### src/rtl/dspm_pkg.sv
// Shared DSpm bridge definitions: bus geometry and response/tag record types.
package dspm_pkg;

    localparam int WADDR_W   = 12;
    localparam int DATA_W    = 32;
    localparam int NUM_BYTES = 4;

    // One buffered response: 33 bits, err on top.
    typedef struct packed {
        logic              err;
        logic [DATA_W-1:0] rdata;
    } resp_t;

    // Attributes of the request issued last cycle, needed to form its response.
    typedef struct packed {
        logic write;
        logic err;
    } tag_t;

endpackage

### src/rtl/dspm_resp_fifo.sv
// Response buffer: DEPTH-entry circular FIFO of {err,rdata} records with a
// registered head. Output fields read as zero whenever the FIFO is empty.
module dspm_resp_fifo
    import dspm_pkg::*;
#(
    parameter  int DEPTH = 2,
    localparam int CNT_W = $clog2(DEPTH + 1),
    localparam int PTR_W = $clog2(DEPTH)
) (
    input  logic             clk,
    input  logic             reset,
    input  logic             push,
    input  resp_t            push_data,
    input  logic             pop,
    output logic             head_valid,
    output resp_t            head_data,
    output logic [CNT_W-1:0] count
);

    resp_t            mem [DEPTH];
    logic [PTR_W-1:0] wr_ptr;
    logic [PTR_W-1:0] rd_ptr;

    // Circular-buffer index advance that wraps modulo DEPTH, power of two or not.
    function automatic logic [PTR_W-1:0] next_ptr(input logic [PTR_W-1:0] ptr);
        return (ptr == PTR_W'(DEPTH - 1)) ? '0 : ptr + 1'b1;
    endfunction

    // Storage write; the bridge never pushes into a full buffer.
    // NOTE: the storage array has no reset; its contents are only observable
    // through head_data, which is gated by head_valid, so stale entries never leak.
    always_ff @(posedge clk) begin
        if (push) begin
            mem[wr_ptr] <= push_data;
        end
    end

    // Pointer and occupancy tracking; push and pop together leave count unchanged.
    // NOTE: all sequential state uses non-blocking assignments so every register
    // samples pre-edge values regardless of block evaluation order.
    always_ff @(posedge clk or negedge reset) begin
        if (!reset) begin
            wr_ptr <= '0;
            rd_ptr <= '0;
            count  <= '0;
        end else begin
            if (push) begin
                wr_ptr <= next_ptr(wr_ptr);
            end
            if (pop) begin
                rd_ptr <= next_ptr(rd_ptr);
            end
            case ({push, pop})
                2'b10:   count <= count + 1'b1;
                2'b01:   count <= count - 1'b1;
                default: count <= count;
            endcase
        end
    end

    assign head_valid = (count != '0);
    assign head_data  = head_valid ? mem[rd_ptr] : '0;

endmodule

### src/rtl/dspm_bus_bridge.sv
// Request/response bridge onto a DSpm bus port. Aligned requests are issued to
// the DSpm in their accept cycle; the response is formed one cycle later from the
// DSpm read data and queued, so responses never appear combinationally.
module dspm_bus_bridge
    import dspm_pkg::DATA_W, dspm_pkg::NUM_BYTES, dspm_pkg::resp_t, dspm_pkg::tag_t;
#(
    parameter int DEPTH   = 2,                 // response-buffer entries, minimum 2
    parameter int WADDR_W = dspm_pkg::WADDR_W  // DSpm word-address width
) (
    input  logic                 clk,
    input  logic                 reset,
    input  logic                 io_req_valid,
    output logic                 io_req_ready,
    input  logic [WADDR_W+1:0]   io_req_addr,
    input  logic                 io_req_write,
    input  logic [DATA_W-1:0]    io_req_wdata,
    input  logic [NUM_BYTES-1:0] io_req_mask,
    output logic                 io_resp_valid,
    input  logic                 io_resp_ready,
    output logic [DATA_W-1:0]    io_resp_rdata,
    output logic                 io_resp_err,
    output logic [WADDR_W-1:0]   io_bus_addr,
    output logic                 io_bus_enable,
    output logic                 io_bus_byte_write_0,
    output logic                 io_bus_byte_write_1,
    output logic                 io_bus_byte_write_2,
    output logic                 io_bus_byte_write_3,
    output logic [DATA_W-1:0]    io_bus_data_in,
    input  logic [DATA_W-1:0]    io_bus_data_out
);

    localparam int CNT_W = $clog2(DEPTH + 1);

    logic             accept;
    logic             misaligned;
    logic             issue;
    logic             pop;
    logic             inflight;
    tag_t             tag_q;
    resp_t            push_data;
    resp_t            head;
    logic [CNT_W-1:0] count;
    logic [CNT_W:0]   occupancy;

    // Slots already committed after this cycle: buffered + in flight - leaving now.
    // pop implies count >= 1, so the subtraction never underflows.
    assign pop       = io_resp_valid && io_resp_ready;
    assign occupancy = {1'b0, count} + (CNT_W + 1)'(inflight) - (CNT_W + 1)'(pop);

    // Gating with reset keeps the bus port quiet while reset is asserted.
    assign io_req_ready = reset && (occupancy < (CNT_W + 1)'(DEPTH));
    assign accept       = io_req_valid && io_req_ready;
    assign misaligned   = (io_req_addr[1:0] != 2'b00);
    assign issue        = accept && !misaligned;

    // Misaligned requests are accepted but never reach the DSpm.
    assign io_bus_addr         = io_req_addr[WADDR_W+1:2];
    assign io_bus_enable       = issue;
    assign io_bus_byte_write_0 = issue && io_req_write && io_req_mask[0];
    assign io_bus_byte_write_1 = issue && io_req_write && io_req_mask[1];
    assign io_bus_byte_write_2 = issue && io_req_write && io_req_mask[2];
    assign io_bus_byte_write_3 = issue && io_req_write && io_req_mask[3];
    assign io_bus_data_in      = io_req_wdata;

    // Remember that a request was accepted and how to turn it into a response.
    always_ff @(posedge clk or negedge reset) begin
        if (!reset) begin
            inflight <= 1'b0;
            tag_q    <= '0;
        end else begin
            inflight    <= accept;
            tag_q.write <= io_req_write;
            tag_q.err   <= misaligned;
        end
    end

    // Response record for last cycle's request: only aligned loads carry data.
    // NOTE: every field gets a default first so this block can never infer a latch.
    always_comb begin
        push_data.err   = tag_q.err;
        push_data.rdata = '0;
        if (!tag_q.write && !tag_q.err) begin
            push_data.rdata = io_bus_data_out;
        end
    end

    dspm_resp_fifo #(
        .DEPTH (DEPTH)
    ) u_resp_fifo (
        .clk        (clk),
        .reset      (reset),
        .push       (inflight),
        .push_data  (push_data),
        .pop        (pop),
        .head_valid (io_resp_valid),
        .head_data  (head),
        .count      (count)
    );

    assign io_resp_rdata = head.rdata;
    assign io_resp_err   = head.err;

endmodule
### config.mk
export PLATFORM = ihp-sg13g2
export DESIGN_NAME = dspm_bus_bridge
export DESIGN_NICKNAME = d
export VERILOG_FILES = /design/src/rtl/dspm_pkg.sv /design/src/rtl/dspm_resp_fifo.sv /design/src/rtl/dspm_bus_bridge.sv
export SDC_FILE = /design/constraint.sdc
export NUM_CORES = 1
export LEC_CHECK = 0
export BUFFER_PORTS_ARGS = -buffer_cell sg13g2_buf_4
export CORE_MARGIN = 20
export CORE_UTILIZATION = 39
export DETAILED_ROUTE_END_ITERATION = 12
export GPL_ROUTABILITY_DRIVEN = 0
export PLACE_DENSITY = 0.71
export SLEW_MARGIN = 20
export SYNTH_ARGS = -nofsm -noshare
export SYNTH_HDL_FRONTEND = slang
export SYNTH_SLANG_ARGS = --single-unit
### constraint.sdc
create_clock -name clk -period 1.1 [get_ports clk]
set_input_delay 0.22 -clock clk [delete_from_list [all_inputs] [get_ports clk]]
set_output_delay 0.22 -clock clk [all_outputs]
set_load 0.01 [all_outputs]
# --- After elaboration in Yosys (flattened, before gate mapping) ---
# Memory sizes are Yosys's and may differ from the RTL's.
# Index checks and enable logic that the tools add are counted.
totals:
  register_bits: 7
  ramBits: 66
  inputBits: 87
  wordCells: 39
  mem_count: 1
memory_table:
  columns: ["name", "depth", "word_bits", "rd", "rd_ports_with_merged_regs", "wr", "line_no", "text"]
  rows:
  - ["u_resp_fifo.mem", 2, 33, 1, 0, 1, "dspm_resp_fifo.sv:20", "resp_t mem [DEPTH];"]
op_classes:
  n_addsub: 6
  n_lt_le_gt_ge: 1
  n_eq_ne: 2
  mux: 7
  reduce_logical: 16
ops:
  columns: ["op", "n"]
  rows:
  - ["two-way mux 33 bit", 1]
  - ["two-way mux 32 bit", 1]
  - ["logical AND 1 bit", 10]
  - ["nonzero test 2 bit", 3]
  - ["two-way mux 1 bit", 4]
  - ["one-hot mux 2 bit (2 select lines)", 1]
  - ["adder 2 x 1 -> 3 bit", 1]
  - ["zero test 1 bit", 3]
  - ["less-than comparator 3 x 2 -> 1 bit (second input constant)", 1]
  - ["subtractor 3 x 1 -> 3 bit", 1]
  - ["adder 1 bit (second input constant)", 2]
  - ["adder 2 x 1 -> 2 bit (second input constant)", 1]
  - ["== test 2 x 1 -> 1 bit (second input constant)", 1]
  - ["== test 2 bit (second input constant)", 1]
  - ["subtractor 2 x 1 -> 2 bit (second input constant)", 1]

# --- Logic depth before layout (Yosys ltp) ---
logic_depth:
  depth_word: 9
  depth_mapped: 5

# --- Modules after synthesis ---
# Synthesis repeated with hierarchy kept, for this count alone.
hier_totals:
  cells_unflattened: 371
  hier_area_um2: 6951.0
by_module_without_submodules:
  columns: ["mod", "instances", "cells_per_inst", "area_each_um2", "seq_area_each_um2"]
  rows:
  - ["dspm_resp_fifo", 1, 265, 5931.3, 3429.2]
  - ["dspm_bus_bridge", 1, 106, 1019.7, 147.0]

# --- Least setup slack after synthesis ---
# No wires, ideal clock.
synth_path:
  path_kind: "input-to-output"
  startpoint: "input port io_req_addr[0]"
  endpoint: "output port io_bus_byte_write_0"
  arrival_time_ns: 0.615
  slack_ns: 0.265
  cell_stages: 3
  path_cell_list: "nor2_1 nand4_1 a21oi_1"
synth_between:
  elab_chain_cells: 5
synth_lines:
  columns: ["item", "line_no", "text"]
  rows:
  - ["start, declared", "dspm_bus_bridge.sv:14", "input logic [WADDR_W+1:0] io_req_addr,"]
  - ["nonzero test 2 bit", "dspm_bus_bridge.sv:53", "assign misaligned = (io_req_addr[1:0] != 2'b00);"]
  - ["zero test 1 bit", "dspm_bus_bridge.sv:54", "assign issue = accept && !misaligned;"]
  - ["logical AND 1 bit", "dspm_bus_bridge.sv:54", null]
  - ["logical AND 1 bit (2 in a row)", "dspm_bus_bridge.sv:59", "assign io_bus_byte_write_0 = issue && io_req_write && io_req_mask[0];"]
  - ["end, declared", "dspm_bus_bridge.sv:24", "output logic io_bus_byte_write_0,"]
# No other way between the ends.

# --- Final worst setup path ---
layout_path:
  startpoint: "register u_resp_fifo.rd_ptr"
  endpoint: "output port io_resp_rdata[9]"
layout_between:
  elab_chain_cells: 2
layout_lines:
  columns: ["item", "line_no", "text"]
  rows:
  - ["start, declared", "dspm_resp_fifo.sv:22", "logic [PTR_W-1:0] rd_ptr;"]
  - ["start signal, assigned", "dspm_resp_fifo.sv:51", "rd_ptr <= next_ptr(rd_ptr);"]
  - ["memory (2 x 33 bit)", null, null]
  - ["two-way mux 33 bit", "dspm_resp_fifo.sv:62", "assign head_data = head_valid ? mem[rd_ptr] : '0;"]
  - ["end, declared", "dspm_bus_bridge.sv:20", "output logic [DATA_W-1:0] io_resp_rdata,"]
# No other way between the ends.

==> impl_results.md <==
* GRT Max-Usage Layer: Metal2
* Max cap viols at 0
* Seq/Total Area, Yosys at 0.524
* Layout area overhead at 41.2%
* Top_reg_cell synth: dfrbpq_1
* DRT antenna net count at 0
* Worst Setup Start Kind: register
* Max-fanout violation count at 1
* Flop-to-flop setup slack at 0.12 ns
* Drt drc at 0
* Syn_area_per_cell at 15.4 um^2
* Crit path cell chain: buf_8, buf_8, nand2b_1, a21oi_2, buf_8
* Most used cell, CP: buf_8
* HPWL after DPL at 10000 um
* Root Buffer: buf_4
* Std-Cell Rows at 34
* Vias in the first global route at roughly 3300
* CP Class: register to output port
* CORE AREA at about 17000 um^2
* CTS Sinks at 73
* Slew HR at 0.905
* Die footprint at between 20000 and 30000 um^2
* Outcome: finished with violations
* Critical-path top delay cell: dfrbpq_2
* Most common cell in the netlist: nand2_1
* Slew Limit Fails at 0
* Worst endpoint required time at 0.88 ns
* Num CTS Buffers at 17
* Share of the synthesized area in the top cell type at 0.524
* I/O Pins at roughly 170
* Die X at around 170 um
* Leak Pwr at between 0.5 and 0.6 uW
* Die Ht at 172 um
* Slew @ Worst Pin at about 0.24 ns
* Worst EP arrival at about 1.0 ns
* Pin count of the biggest net entering global routing at 17
* Place WS at around 0.007 ns
* Worst R2R End: u_resp_fifo.mem[1][6]
* YS warnings at 1
* CP max FO at 8
* Commonest cells in the synthesized netlist: nand2_1 (104), dfrbpq_1 (73), o21ai_1 (64)
* Synth cell types at 25
* Worst Hold End: inflight
* Crit end category: output port
* Hold WC Path Type: primary input to register
* GRT Metal3 Usage at 0.100
* Global-route wire length before repair at around 21000 um
* Total number of vias at approximately 3100
* Max clock buf depth at 2
* Layout Nets at around 690
* Crit. Startpoint: u_resp_fifo.rd_ptr
* Initial DRC count at around 120
* Setup TNS at -4.03 ns
* Hold Path Depth at 3
* Wire per inst at ~22 um
* Power density cells at about 910 nW/um^2
* Fin crit share at 1.13
* WHS at between 0.04 and 0.05 ns
* Largest cells by area after synthesis: dfrbpq_1 (52%), nand2_1 (11%), o21ai_1 (8.5%), buf_1 (5.5%), a21oi_1 (5.3%)
* Metal4 GRT Util at 0.00218
* Fmax at approximately 810 MHz
* Reg2reg path depth at 6
* CTS clk-pin slew, worst paths at ~0.030 ns
* Synth Instances at 442
* Slowest cell delay on critical path at 0.21 ns
* Clock Skew at 0.00280 ns
* Tmin final at 1.24 ns
* Failing checks: max-fanout violations, negative setup slack
* Worst VDD drop at ~0.053 V
* Drt pass-1 iters at 6
* Final design utilization at 0.568
* Flip-flop and latch count after synthesis at 73
* Final Hold Viols at 0
* Fraction of layout cells with a size suffix above 1 at 0.358
* WL final at between 10000 and 15000 um
* Starting Density at 0.402
* Post-synth top area cell: dfrbpq_1
* ANT cells at 0
* Initial antenna violation count at 0
* Unrepaired setup endpoints after global routing: yes
* Final setup margin at -0.142 ns
* Routed vias/inst at a little over 5
* Syn Std Cell Area at 6830 um^2
* Reg2reg start: inflight
* # setup viols final at 40
* I/O Buffers at between 80 and 90
* Tap cells at 0
* Gr ovfl total at 0
* H-tree depth at 4
* GR Util Metal2 at 0.152
* All-Layer GR Usage at 0.0621
* CTS tree: done
* Clock Latency Late Sink at approximately 0.33 ns
* Hold_sp: io_req_valid
## how the worst max path moves through the flow
stage	end	slack, ns	cells after the start
finish	io_resp_rdata[9]	-0.14	5
global route	io_resp_rdata[2]	-0.23	5
CTS	io_resp_rdata[9]	-0.14	5
detailed placement	io_bus_byte_write_3	0.007	5
global placement	io_bus_byte_write_3	0.11	5
floorplan	io_bus_byte_write_0	0.26	3
## what timing repair did
action                     in CTS  in global routing
pin swaps                      28                 22
setup buffers                   8                  6
hold endpoints to repair        1                  0
cloned                          0                  0
gates resized for setup        94                 21
hold buffers                    1                  0
setup endpoints to repair      40                 42
## sequential cells by signal, indices dropped and copies added (netlist names)
register and count:
u_resp_fifo.wr_ptr 1, u_resp_fifo.mem 66, u_resp_fifo.rd_ptr 1, inflight 1, push_data 1, tag_q 1, u_resp_fifo.count 2
## cell type report
class	instances	area [um^2]
Multi-Input combinational cell	292	2820
Sequential cell	73	3580
Tie cell	66	479
Clock inverter	7	38.1
Fill cell	944	7320
Clock buffer	17	392
Inverter	3	29.0
Timing Repair Buffer	145	2300
## power breakdown
part           switching [uW]  total [uW]  internal [uW]
sequential                190        4510           4320
clock                     707        1820           1110
combinational             989        2400           1410
## logic make-up after synthesis
group | Yosys count | synth area share
XOR/XNOR | 3 | 0.00638
other | 1 | 0.00106
buffers and inverters | 76 | 0.0968
AO/OA/AOI/OAI | 105 | 0.140
AND/OR/NAND/NOR | 181 | 0.223
flip-flops | 73 | 0.524
multiplexers | 3 | 0.00851
## cell usage in the layout, fill, tap and decap left out, types with 7 or more instances in the layout
master	count
nand2_1	96
dfrbpq_1	69
tiehi	66
o21ai_1	64
buf_4	63
buf_8	54
nand2_2	38
a21oi_2	38
nand2b_1	35
buf_1	33
inv_1	9
buf_2	7
## stage by stage
stage          power, uW  area [um^2]  instances
6_report            8730         9640        603
5_1_grt             9130         9640        603
4_1_cts             8670         9450        597
3_5_place_dp        6170         8300        564
3_3_place_gp        6120         8300        564
2_1_floorplan       5550         7300        507
## per-layer routing
layer / wire length (um) / share of wire / vias up
Metal1: - / - / 1703
Metal2: 7160 / 0.55 / 1365
Metal3: 5780 / 0.44 / 33
Metal4: 113 / 0.0087 / 0
Metal5: 0 / 0 / -
## critical path, delay by kind of cell, from the launching register on
kind	cells	cell delay [ns]
AO/OA/AOI/OAI	1	0.10
flip-flops	1	0.21
AND/OR/NAND/NOR	1	0.11
buffers and inverters	3	0.27
Power figures use the tool's default switching activity.
